$ cat src/rtl/degearbox.sv
// Serial-to-parallel receiver: shifts in one bit per ref_clk (LSB first), aligns on a
// comma token and emits one DATA_OUT_SIZE-bit word every DATA_OUT_SIZE cycles while locked.
module degearbox #(
    parameter int                       DATA_OUT_SIZE  = 10,
    parameter logic [DATA_OUT_SIZE-1:0] COMMA          = 10'b1101010100,
    parameter bit                       MATCH_INVERTED = 1'b1,
    parameter int                       MISALIGN_LIMIT = 3
) (
    input  logic                     ref_clk,
    input  logic                     rst_n,
    input  logic                     data_in,
    output logic [DATA_OUT_SIZE-1:0] data_out,
    output logic                     data_valid,
    output logic                     comma_det,
    output logic                     locked
);

    localparam int         N     = DATA_OUT_SIZE;
    localparam logic [3:0] LAST  = 4'(N - 1);
    localparam logic [3:0] LIMIT = 4'(MISALIGN_LIMIT);

    typedef enum logic {
        HUNT,
        SYNC
    } state_t;

    state_t       state;
    state_t       state_next;
    logic [N-1:0] sr;
    logic [N-1:0] window;
    logic [N-1:0] data_next;
    logic [3:0]   phase;
    logic [3:0]   phase_next;
    logic [3:0]   misalign;
    logic [3:0]   misalign_next;
    logic [3:0]   misalign_inc;
    logic         valid_next;
    logic         comma_next;
    logic         match;
    logic         boundary;

    // The window includes the bit arriving this edge, so a word is captured on its last bit.
    assign window       = {data_in, sr[N-1:1]};
    assign match        = (window == COMMA) || (MATCH_INVERTED && (window == ~COMMA));
    assign boundary     = (phase == LAST);
    assign misalign_inc = (misalign == 4'hF) ? 4'hF : misalign + 4'd1;
    assign locked       = (state == SYNC);

    always_ff @(posedge ref_clk or negedge rst_n) begin
        if (!rst_n) begin
            state      <= HUNT;
            sr         <= '0;
            phase      <= '0;
            misalign   <= '0;
            data_out   <= '0;
            data_valid <= 1'b0;
            comma_det  <= 1'b0;
        end else begin
            state      <= state_next;
            sr         <= window;
            phase      <= phase_next;
            misalign   <= misalign_next;
            data_out   <= data_next;
            data_valid <= valid_next;
            comma_det  <= comma_next;
        end
    end

    always_comb begin
        state_next    = state;
        phase_next    = phase;
        misalign_next = misalign;
        data_next     = data_out;
        valid_next    = 1'b0;
        comma_next    = 1'b0;
        case (state)
            HUNT: begin
                if (match) begin
                    state_next    = SYNC;
                    phase_next    = '0;
                    misalign_next = '0;
                    data_next     = window;
                    valid_next    = 1'b1;
                    comma_next    = 1'b1;
                end
            end
            SYNC: begin
                phase_next = boundary ? 4'd0 : phase + 4'd1;
                if (boundary) begin
                    data_next  = window;
                    valid_next = 1'b1;
                    comma_next = match;
                    if (match) begin
                        misalign_next = '0;
                    end
                end else if (match) begin
                    // Only off-phase commas count; ordinary data never clears the tally.
                    misalign_next = misalign_inc;
                    if (misalign_inc >= LIMIT) begin
                        state_next = HUNT;
                    end
                end
            end
            default: begin
                state_next = HUNT;
            end
        endcase
    end

endmodule

$ cat config.mk
export PLATFORM = asap7
export DESIGN_NAME = degearbox
export DESIGN_NICKNAME = d
export VERILOG_FILES = /design/src/rtl/degearbox.sv
export SDC_FILE = /design/constraint.sdc
export NUM_CORES = 1
export LEC_CHECK = 0
export ABC_CLOCK_PERIOD_IN_PS = 251
export BUFFER_PORTS_ARGS = -buffer_cell BUFx2_ASAP7_75t_R
export CORE_UTILIZATION = 45
export CORNER = TC
export DETAILED_ROUTE_END_ITERATION = 8
export PLACE_DENSITY = 0.72
export SLEW_MARGIN = 25
export SYNTH_ARGS = -nofsm -noshare
export SYNTH_HDL_FRONTEND = slang
export SYNTH_SLANG_ARGS = --single-unit
$ cat constraint.sdc
# times in ps, capacitances in fF
create_clock -name ref_clk -period 251 [get_ports ref_clk]
set_input_delay 12.55 -clock ref_clk [delete_from_list [all_inputs] [get_ports ref_clk]]
set_output_delay 12.55 -clock ref_clk [all_outputs]
set_load 1 [all_outputs]
# --- After elaboration in Yosys (flattened, before gate mapping) ---
# Cells that the tools add are included.
totals:
  ff_bits: 31
  in_bits: 3
classes:
  addsub: 2
  order_cmp: 1
  n_eq_ne: 7
  mux: 20
  bitwise_logic: 1
  n_reduce_logical: 2
ops:
  columns: ["operator", "n"]
  rows:
  - ["$mux W4", 6]
  - ["$mux W10", 2]
  - ["$pmux W10 S2", 1]
  - ["$pmux W4 S2", 2]
  - ["$eq A10 B10 Y1 const B", 1]
  - ["$eq A10 B8 Y1 const B", 1]
  - ["$add A4 B1 Y4 const B", 2]
  - ["$eq A4 B4 Y1 const B", 2]
  - ["$mux W1", 6]
  - ["$pmux W1 S2", 3]
  - ["$ge A4 B2 Y1 const B", 1]
  - ["$ne A3 B1 Y1 const B", 1]
  - ["$ne A2 B1 Y1 const B", 1]
  - ["$ne A2 B2 Y1 const B", 1]
  - ["$reduce_and A2 Y1", 1]
  - ["$logic_or A1 B1 Y1", 1]
  - ["$not A1 Y1", 1]

# --- Logic depth before layout (Yosys ltp) ---
# Gate-level depths: netlist of run 1.
depth:
  word_depth: 7
  depth_mapped: 6
  ltp_nobuf: 5

# --- Worst setup path after synthesis of run 1 ---
# No wires, ideal clock.
synth_timing:
  path_kind: "flip-flop to flip-flop"
  start: "register phase[0]"
  end: "register data_out[0]"
  t_arrival_ps: 223.6
  required_time_ps: 232.2
  slack_ps: 8.6
  path_stages_with_launch: 7
  path_buffers: 1
  synth_period_minus_slack_ps: 242.4
  path_cell_list: "DFFASRHQNx1 INVx1 AND4x1 AO32x2 BUFx6f OR3x1 OA21x2"
synth_via:
  elab_chain_len: 3
synth_rtl:
  columns: ["element", "line", "text"]
  rows:
  - ["start, declared", "32", "logic [3:0] phase;"]
  - ["start signal, assigned", "61", "phase <= phase_next;"]
  - ["$eq A4 B4 Y1", "45", "assign boundary = (phase == LAST);"]
  - ["$ne A2 B1 Y1 (no source line)", null, null]
  - ["$reduce_and A2 Y1 (no source line)", null, null]
  - ["end signal, assigned", "63", "data_out <= data_next;"]
  - ["end, declared", "12", "output logic [DATA_OUT_SIZE-1:0] data_out,"]
# Every way passes these cells.
# A chain may end at the register's enable or synchronous reset.

# --- Final worst setup path of run 1 ---
layout_timing:
  start: "register sr[5]"
  end: "register state (netlist: locked)"
layout_via:
  elab_chain_len: 5
  elab_cells_between_ends: 7
  cone_classes: "eq/ne (2); mux (4); reduce/logical (1)"
layout_rtl:
  columns: ["element", "line", "text"]
  rows:
  - ["start, declared", "29", "logic [N-1:0] sr;"]
  - ["start signal, assigned", "60", "sr <= window;"]
  - ["$eq A10 B10 Y1 or $eq A10 B8 Y1 (tied branches)", "44", "assign match = (window == COMMA) || (MATCH_INVERTED && (window == ~COMMA));"]
  - ["$logic_or A1 B1 Y1 (*)", "44", null]
  - ["$mux W1", "96", "end else if (match) begin"]
  - ["$mux W1", "89", "if (boundary) begin"]
  - ["$pmux W1 S2 (*)", "76", "case (state)"]
  - ["end signal, assigned", "59", "state <= state_next;"]
  - ["end, declared", "27", "state_t state;"]
# Every way passes the cells marked *; elsewhere a longest branch is shown, timed or not.

==> summary.log, run 1 <==
qor: power.power 292 uW
qor: drt.detailroute.via_count 1438
qor: placed_design.place_congestion 0.530
qor: sta.hold_viol 0
qor: power.switching_power_summed_over_all_nets 96.5 uW
qor: sta.finalCriticalPeriod 249 ps
qor: power.cellPowerDensity 11300 mW/mm^2
qor: synthesis.gate_count_post_synth 136
qor: layout.final_layout_size_suffix_gt1_frac 0.364
qor: sta.finalClockSkew 4.86 ps
qor: drt.detailroute.wirelength.m4 32 um
qor: layout.area_overhead_of_the_layout_relative_to_synthesis 24.3%
qor: floorplan.core_area 43.7 um^2
qor: synthesis.synth_seq_area_share 0.549
qor: clocking.clkSinkCount 30
qor: sta.timing.final.max_slew_violations 0
qor: drt.drt-initial-drc-count 21
qor: layout.num_antenna_cells 0
qor: drt.post_drt_via_cell_ratio 5.85
qor: critical_path.setup.worst_path.end_class flip-flop
qor: global_route.grt_start_max_net_pins 31
qor: hold_path.class_of_the_most_critical_hold_timing_path input pin to async pin
qor: layout.layoutNonFillerInstCount 246
qor: floorplan.die_x 8.79 um
qor: critical_path.critical_path.max_fanout 10
qor: sta.fmax 4020 MHz
qor: layout.n_fill_cell 231
qor: global_route.grt_pass1_vias 1338
qor: sta.worst-slew-pin-transition 127 ps
qor: drt.post-route-drc-count 0
qor: placed_design.dpl.hpwl 268 um
qor: clocking.cts-buffers-inserted 5
qor: drt.drt-m2-wl 137 um
qor: synthesis.synthFlopType DFFASRHQNx1
qor: clocking.clkTransAtPathRegs 29 ps
qor: global_route.grt-ovfl-total 0
qor: power.switching_share 0.331
qor: synthesis.synth_seq_cells 30
qor: clocking.clockRootBuffer BUFx2
qor: sta.finalSetupViolations 0
qor: sta.setup-tns-final 0 ps
qor: synthesis.syn_area_cell 0.152 um^2
qor: layout.finalNetCount 200
qor: floorplan.die_h 8.79 um
qor: drt.antenna_left 0
qor: clocking.clk-insertion-delay-late 50 ps
qor: drt.m3WireLength 180 um
qor: floorplan.top_level_ports 16
qor: power.power_frac_comb 0.301
qor: power.cellLeakagePower 18.8 nW
qor: synthesis.netlist-cell-type-count 26
qor: critical_path.crit_required 283 ps
qor: power.p_clk_frac 0.257
qor: placed_design.io_buffer_count 15
qor: drt.finalWirelength 361 um
qor: job.cap_violations 0
qor: sta.unrepaired_setup_endpoints_after_global_routing true
qor: synthesis.syn_area 20.7 um^2
qor: drt.route.top_layer_used M5
qor: critical_path.crit_arrival 280 ps
qor: floorplan.placementRows 24
qor: power.ir_worst_vdd 2.64 mV
qor: drt.iteration_count_of_the_initial_detailed_routing_pass 3
qor: sta.timing.max_slew.rel_slack 0.602
qor: global_route.grt_first_pass_wirelength 592 um
qor: drt.post_drt_wl_per_cell 1.47 um
qor: global_route.grt.total_usage 0.0607
qor: clocking.cts_max_path_buffers 2
qor: run_status.outcome complete, no violations
qor: synthesis.synth_warnings 1
qor: sta.share_of_the_cycle_needed_by_the_critical_path_after_routing 0.991
qor: floorplan.initial_core_util 0.474
qor: power.pint 195 uW
qor: power.share_seq_of_total_power 0.443
qor: clocking.htree_levels 2
qor: critical_path.setup.worst_path.class flip-flop to flip-flop
qor: placed_design.place.detailed.instances 230
qor: synthesis.async_flop_share 1.00
qor: clocking.cts_tree done
qor: critical_path.critPathLaunchType flip-flop
qor: floorplan.die_area 77.2 um^2
stage by stage:
stage	setup WS (ps)	hold slack [ps]	cell area [um^2]	util
floorplan	8.58	-8.61	22.0	-
global placement	4.76	22.9	24.4	0.558
detailed placement	1.60	23.4	24.4	0.558
CTS	1.60	11.0	25.5	0.582
global route	-5.36	11.1	25.7	0.589
finish	2.22	9.30	25.7	0.589
final timing paths:
check / startpoint / to / slack [ps] / cells past startpoint
worst max-delay path: sr[5] / locked / 2 / 5
worst min-delay path: rst_n / data_out[6] / 9 / 3
worst max register to register: sr[5] / locked / 2 / 5
worst min register to register: sr[3] / sr[2] / 53 / 1
max in group asynchronous: rst_n / locked / 209 / 3
min in group ref_clk: data_in / sr[9] / 18 / 4
power by group through the flow:
stage / Combinational [mW] / Sequential [mW] / Clock [mW]
2_1_floorplan: 0.0588 / 0.134 / 0
3_3_place_gp: 0.0840 / 0.132 / 0
3_5_place_dp: 0.0848 / 0.132 / 0
4_1_cts: 0.0867 / 0.129 / 0.0762
5_1_grt: 0.0916 / 0.130 / 0.0802
6_report: 0.0877 / 0.129 / 0.0749
cells in the mapped netlist, types with 2 or more instances:
master / count / area, um^2
AND4x1: 7 / 0.714
INVx3: 3 / 0.219
AND2x2: 5 / 0.437
AO21x1: 13 / 1.14
NAND3x1: 2 / 0.321
OR2x2: 3 / 0.262
OR3x1: 12 / 1.05
DFFASRHQNx1: 30 / 11.4
INVx2: 6 / 0.350
AND4x2: 2 / 0.233
BUFx6f: 4 / 0.583
INVx1: 22 / 0.962
AOI22x1: 3 / 0.437
AND3x1: 2 / 0.175
OA21x2: 11 / 1.12
metal layers:
layer	global-route usage	vias to the layer above
M6	0	0
M5	0.0224	0
M4	0.0247	11
M3	0.121	76
M1	-	554
M2	0.129	797
M7	0	-
logic make-up (layout without fill, tap and decap cells):
logic type / Yosys count / in the layout / synth area share
simple gates: 36 / 38 / 0.174
buf+inv: 35 / 65 / 0.102
compound gates: 34 / 35 / 0.173
flops: 30 / 30 / 0.549
other cells: 1 / 30 / 0.00211
what timing repair did:
action | CTS | global route
setup buffers | 0 | 0
hold buffers | 5 | 0
cloned | 1 | 2
gates resized for setup | 0 | 2
hold endpoints to repair | 31 | 0
setup endpoints to repair | 10 | 13
pin swaps | 2 | 10
worst max-delay path, stage by stage, from the launching register on:
cell and delay [ps]:
DFFASRHQNx1 76, INVx3 13, AND4x1 41, NAND3x1 34, NAND2x2 37, OA21x2 29
sequential cells by signal, summed over array words and instances, names as in the netlist:
register,flops
comma_det,1
data_out,10
data_valid,1
locked,1
misalign,4
phase,4
sr,9
layout make-up:
| type | count | area, um^2 | area share |
|---|---|---|---|
| multi-input cells | 73 | 7.57 | 0.294 |
| repair buffers | 26 | 1.98 | 0.0770 |
| clock inverters | 1 | 0.0729 | 0.00283 |
| well taps | 48 | 1.40 | 0.0544 |
| tie cells | 30 | 1.31 | 0.0510 |
| inverters | 31 | 1.53 | 0.0595 |
| flip-flops and latches | 30 | 11.4 | 0.442 |
| clock buffers | 7 | 0.510 | 0.0198 |
layout by cell type, fill, tap and decap left out, drive strengths merged:
cell	count
AND3	2
OR3	12
BUF	33
OR2	3
NOR2	2
AO21	14
AO221	1
NAND3	2
AND4	10
AND2	5
AO32	2
AO22	1
DFFASRHQN	30
INV	32
NAND2	1
TIEHI	30
OA211	1
AND5	1
AO33	1
AOI22	3
OA21	11
AOI21	1
Note: power is estimated with default switching activity, not from simulation.
==> inputs of run 2 (changes only) <==
CELL_PAD_IN_SITES_DETAIL_PLACEMENT = 0   (was not set)
CELL_PAD_IN_SITES_GLOBAL_PLACEMENT = 1   (was not set)
CORE_MARGIN = 1.5   (was not set)
PLACE_DENSITY = 0.84   (was 0.72)
==> summary.log, run 2 (synthesis gave the netlist of run 1 again) <==
qor: run_status.outcome complete, no violations
qor: sta.timing.max_slew.rel_slack 0.596
qor: global_route.grt_pass1_vias 1363
qor: sta.finalCriticalPeriod 251 ps
qor: clocking.clkSinkCount 30
qor: layout.finish.instance_area 26.6 um^2
qor: critical_path.setup.worst_path.class flip-flop to flip-flop
qor: sta.finalSetupViolations 0
qor: drt.post_drt_via_cell_ratio 5.90
qor: layout.largest_reg_flops 10
qor: sta.hold_viol 0
qor: critical_path.crit_reg_reg_endpoint data_out[4]
qor: sta.timing.final.max_slew_violations 0
qor: global_route.grt_first_pass_wirelength 637 um
qor: placed_design.dpl_cell_area 24.4 um^2
qor: clocking.htree_levels 2
qor: layout.area_overhead_of_the_layout_relative_to_synthesis 28.2%
qor: floorplan.core_area 43.7 um^2
qor: clocking.clk-insertion-delay-late 50 ps
qor: power.switching_power_summed_over_all_nets 97.5 uW
qor: global_route.grt_start_max_net_pins 31
qor: power.p_clk_frac 0.320
qor: layout.biggest_register data_out
qor: drt.antenna_left 0
qor: critical_path.crit_arrival 284 ps
qor: clocking.cts-buffers-inserted 5
qor: power.cellPowerDensity 11900 mW/mm^2
qor: critical_path.crit_family simple AND/OR/NAND/NOR gates
qor: hold_path.class_of_the_most_critical_hold_timing_path input pin to async pin
qor: critical_path.worst_setup_path_startpoint sr[5]
qor: floorplan.placementRows 24
qor: drt.finalWirelength 378 um
qor: sta.unrepaired_setup_endpoints_after_global_routing true
qor: critical_path.setup.worst_path.end_class flip-flop
qor: placed_design.dpl.hpwl 261 um
qor: drt.detailroute.via_count 1468
qor: sta.setup-tns-final 0 ps
qor: critical_path.reg2regPathDepth 6
qor: placed_design.place_congestion 0.485
qor: layout.num_antenna_cells 0
qor: drt.drt-initial-drc-count 60
qor: sta.fmax 3990 MHz
qor: critical_path.critical_path.cell_chain INVx3 > AND4x1 > AND4x2 > BUFx6f > OR3x1 > OA21x2
qor: clocking.clkTransAtPathRegs 29 ps
qor: floorplan.die_area 95.7 um^2
qor: critical_path.critPathLaunchType flip-flop
qor: clocking.cts_tree done
qor: drt.post-route-drc-count 0
qor: layout.largestRegisters data_out (10), sr (9)
qor: drt.iteration_count_of_the_initial_detailed_routing_pass 4
qor: global_route.grt.total_usage 0.0516
qor: power.ir_worst_vdd 2.38 mV
qor: critical_path.critical_path_capture_point data_out[4]
qor: job.cap_violations 0
qor: layout.final_layout_size_suffix_gt1_frac 0.388
qor: power.cellLeakagePower 20.5 nW
qor: power.power_frac_comb 0.266
qor: layout.finalNetCount 203
qor: floorplan.top_level_ports 16
qor: critical_path.ff2ff_setup_slack 0.3 ps
qor: sta.share_of_the_cycle_needed_by_the_critical_path_after_routing 0.999
qor: power.share_seq_of_total_power 0.414
qor: clocking.clockRootBuffer BUFx2
qor: sta.holdWs 8.10 ps
qor: critical_path.critical-path-slowest-cell DFFASRHQNx1
qor: global_route.grt-ovfl-total 0
qor: placed_design.io_buffer_count 15
qor: critical_path.reg2reg_from sr[5]
qor: critical_path.cp_slowest_stage_delay 75 ps
qor: floorplan.die_h 9.79 um
qor: critical_path.critical_path_depth 6
qor: critical_path.critical_path_buffers_and_inverters 2
qor: floorplan.initial_core_util 0.474
qor: drt.post_drt_wl_per_cell 1.52 um
qor: layout.most-common-layout-cells DFFASRHQNx1, TIEHIx1, BUFx2
qor: clocking.cts_max_path_buffers 2
qor: floorplan.die_x 9.79 um
qor: critical_path.critical_path.max_fanout 4
qor: critical_path.crit_required 284 ps
qor: power.pint 218 uW
qor: power.switching_share 0.309
qor: sta.worst-slew-pin-transition 129 ps
qor: sta.finalClockSkew 4.75 ps
[run 2: power by group through the flow]
stage	clock network, mW	logic [mW]	registers, mW
3_5_place_dp	0	0.0809	0.134
4_1_cts	0.102	0.0828	0.131
6_report	0.101	0.0837	0.131
3_3_place_gp	0	0.0796	0.134
5_1_grt	0.107	0.0876	0.132
2_1_floorplan	0	0.0588	0.134
[run 2: how the worst min path moves through the flow]
stage	endpoint	slack, ps	depth (start not counted)
floorplan	comma_det	-9	0
global placement	sr[9]	23	1
detailed placement	sr[9]	23	1
CTS	data_out[3]	11	3
global route	data_out[6]	8	3
finish	data_out[3]	8	3
[run 2: metal layers]
metal / GRT usage / vias up / routed length, um
M7: 0 / - / 0
M6: 0 / 0 / 0
M5: 0.0202 / 0 / 14
M4: 0.0262 / 21 / 36
M3: 0.0975 / 79 / 188
M2: 0.109 / 812 / 139
M1: - / 556 / -
[run 2: layout make-up]
cell class	instances	area (um^2)
fillers	231	17.2
flip-flops and latches	30	11.4
multi-input cells	72	7.60
repair buffers	30	2.51
inverters	31	1.55
well taps	48	1.40
tie cells	30	1.31
clock buffers	8	0.816
[run 2: stage by stage]
stage | power [mW] | util | std cells | worst slack (ps)
2_1_floorplan | 0.193 | - | 165 | 8.58
3_3_place_gp | 0.213 | 0.558 | 229 | 1.38
3_5_place_dp | 0.215 | 0.558 | 229 | -1.31
4_1_cts | 0.315 | 0.600 | 247 | -1.39
5_1_grt | 0.326 | 0.607 | 249 | -5.36
6_report | 0.315 | 0.607 | 249 | 0.327
[run 2: tightest hold or removal path, cell delays in order]
cell and delay, ps:
BUFx2 13, BUFx2 15, BUFx2 58
[run 2: repair_timing]
action | in CTS | in global routing
setup endpoints to repair | 10 | 11
pin swaps | 6 | 2
cloned | 2 | 0
gates resized for setup | 2 | 2
setup buffers | 3 | 2
hold buffers | 5 | 0
endpoints found under the hold margin | 32 | 0
==> inputs of run 3 (changes only) <==
CORE_UTILIZATION = 47   (was 45)
PLACE_DENSITY = 0.86   (was 0.84)
==> summary.log, run 3 (synthesis gave the netlist of run 1 again) <==
qor: global_route.grt-ovfl-total 0
qor: layout.largest_reg_flops 10
qor: power.power_frac_comb 0.273
qor: drt.drt-initial-drc-count 22
qor: power.switching_power_summed_over_all_nets 99.8 uW
qor: sta.unrepaired_setup_endpoints_after_global_routing true
qor: power.ir_worst_vdd 2.42 mV
qor: power.pint 226 uW
qor: layout.area_overhead_of_the_layout_relative_to_synthesis 27.7%
qor: layout.biggest_register data_out
qor: global_route.grt.total_usage 0.0518
qor: sta.holdWs 10.3 ps
qor: placed_design.place_congestion 0.486
qor: sta.finalClockSkew 3.99 ps
qor: drt.post_drt_via_cell_ratio 5.97
qor: drt.finalWirelength 379 um
qor: critical_path.crit_arrival 280 ps
qor: sta.hold_viol 0
qor: drt.post-route-drc-count 0
qor: sta.share_of_the_cycle_needed_by_the_critical_path_after_routing 0.977
qor: global_route.grt_first_pass_wirelength 603 um
qor: floorplan.die_h 9.64 um
qor: global_route.grt_start_max_net_pins 31
qor: placed_design.io_buffer_count 15
qor: sta.finalSetupViolations 0
qor: sta.worst-slew-pin-transition 126 ps
qor: layout.final_layout_size_suffix_gt1_frac 0.383
qor: sta.fmax 4080 MHz
qor: sta.finalCriticalPeriod 245 ps
qor: run_status.outcome complete, no violations
qor: power.cellLeakagePower 19.7 nW
qor: drt.antenna_left 0
qor: placed_design.dpl.hpwl 268 um
qor: clocking.htree_levels 2
qor: critical_path.critical_path.max_fanout 10
qor: critical_path.setup.worst_path.end_class flip-flop
qor: clocking.clkSinkCount 30
qor: global_route.grt_pass1_vias 1332
qor: drt.iteration_count_of_the_initial_detailed_routing_pass 3
qor: clocking.cts-buffers-inserted 5
qor: floorplan.die_x 9.64 um
qor: job.cap_violations 0
qor: critical_path.critPathLaunchType flip-flop
qor: floorplan.initial_core_util 0.485
qor: sta.timing.max_slew.rel_slack 0.605
qor: drt.post_drt_wl_per_cell 1.52 um
qor: power.cellPowerDensity 12300 mW/mm^2
qor: critical_path.setup.worst_path.class flip-flop to flip-flop
qor: power.switching_share 0.306
qor: critical_path.crit_required 285 ps
qor: hold_path.class_of_the_most_critical_hold_timing_path input pin to async pin
qor: clocking.clkTransAtPathRegs 29 ps
qor: floorplan.placementRows 24
qor: floorplan.core_area 42.7 um^2
qor: layout.finalNetCount 203
qor: floorplan.die_area 92.9 um^2
qor: drt.detailroute.via_count 1487
qor: layout.most-common-layout-cells DFFASRHQNx1, TIEHIx1, BUFx2
qor: floorplan.top_level_ports 16
qor: clocking.cts_max_path_buffers 2
qor: power.p_clk_frac 0.331
qor: clocking.cts_tree done
qor: layout.largestRegisters data_out (10), sr (9)
qor: power.share_seq_of_total_power 0.396
qor: clocking.clk-insertion-delay-late 50 ps
qor: sta.timing.final.max_slew_violations 0
qor: clocking.clockRootBuffer BUFx2
qor: layout.finish.utilization 0.620
qor: layout.num_antenna_cells 0
[run 3: cell count changes in the layout (fill, tap and decap cells not counted), sizes merged]
cell	previous run	this run
AND4	9	10
BUF	38	37
[run 3: worst max-delay path, cell delays in order (launching register included)]
cell	delay, ps
DFFASRHQNx1	72
INVx3	12
AND4x1	42
NAND3x1	38
NAND2x2	36
OA21x2	28
[run 3: what timing repair did]
action | CTS | global route
gates cloned | 2 | 1
pin swaps | 2 | 2
hold endpoints to repair | 32 | 0
gates resized for setup | 2 | 2
hold buffers | 5 | 0
setup buffers | 0 | 1
setup endpoints to repair | 11 | 13
[run 3: stage by stage]
step	setup slack (ps)	std cells	area [um^2]	total power [mW]	TNS, ps
final	5.77	249	26.5	0.326	0
after global routing	-1.70	249	26.5	0.336	-1.84
after CTS	0.805	247	26.1	0.327	0
after detailed placement	-0.668	232	24.6	0.219	-3.39
after global placement	3.87	232	24.6	0.216	0
after floorplan	8.58	165	22.0	0.193	0
[run 3: path summary, 6_finish.rpt]
kind / depth (start not counted) / slack [ps] / to / startpoint
max: 5 / 6 / locked / sr[7]
min: 3 / 10 / phase[3] / rst_n
max reg2reg: 5 / 6 / locked / sr[7]
min reg2reg: 1 / 54 / sr[4] / sr[5]
max in group asynchronous: 3 / 210 / data_out[6] / rst_n
min in group ref_clk: 4 / 16 / sr[9] / data_in
[run 3: layout make-up]
class	count	area [um^2]
clock buffers	8	0.889
fillers	222	16.2
inverters	31	1.53
multi-input cells	73	7.71
flip-flops and latches	30	11.4
well taps	48	1.40
tie cells	30	1.31
repair buffers	29	2.25
[run 3: power groups by stage]
stage          registers (mW)  clock network [mW]  logic (mW)
2_1_floorplan           0.134                   0      0.0588
3_3_place_gp            0.132                   0      0.0843
3_5_place_dp            0.132                   0      0.0862
4_1_cts                 0.129               0.110      0.0879
5_1_grt                 0.130               0.113      0.0935
6_report                0.129               0.108      0.0891
[run 3: per-layer routing]
layer  vias up  track usage  routed length (um)
M2         844        0.116                 144
M6           0            0                   0
M1         559            -                   -
M5           0       0.0126                   6
M4          12       0.0225                  31
M7           -            0                   0
M3          72        0.102                 196
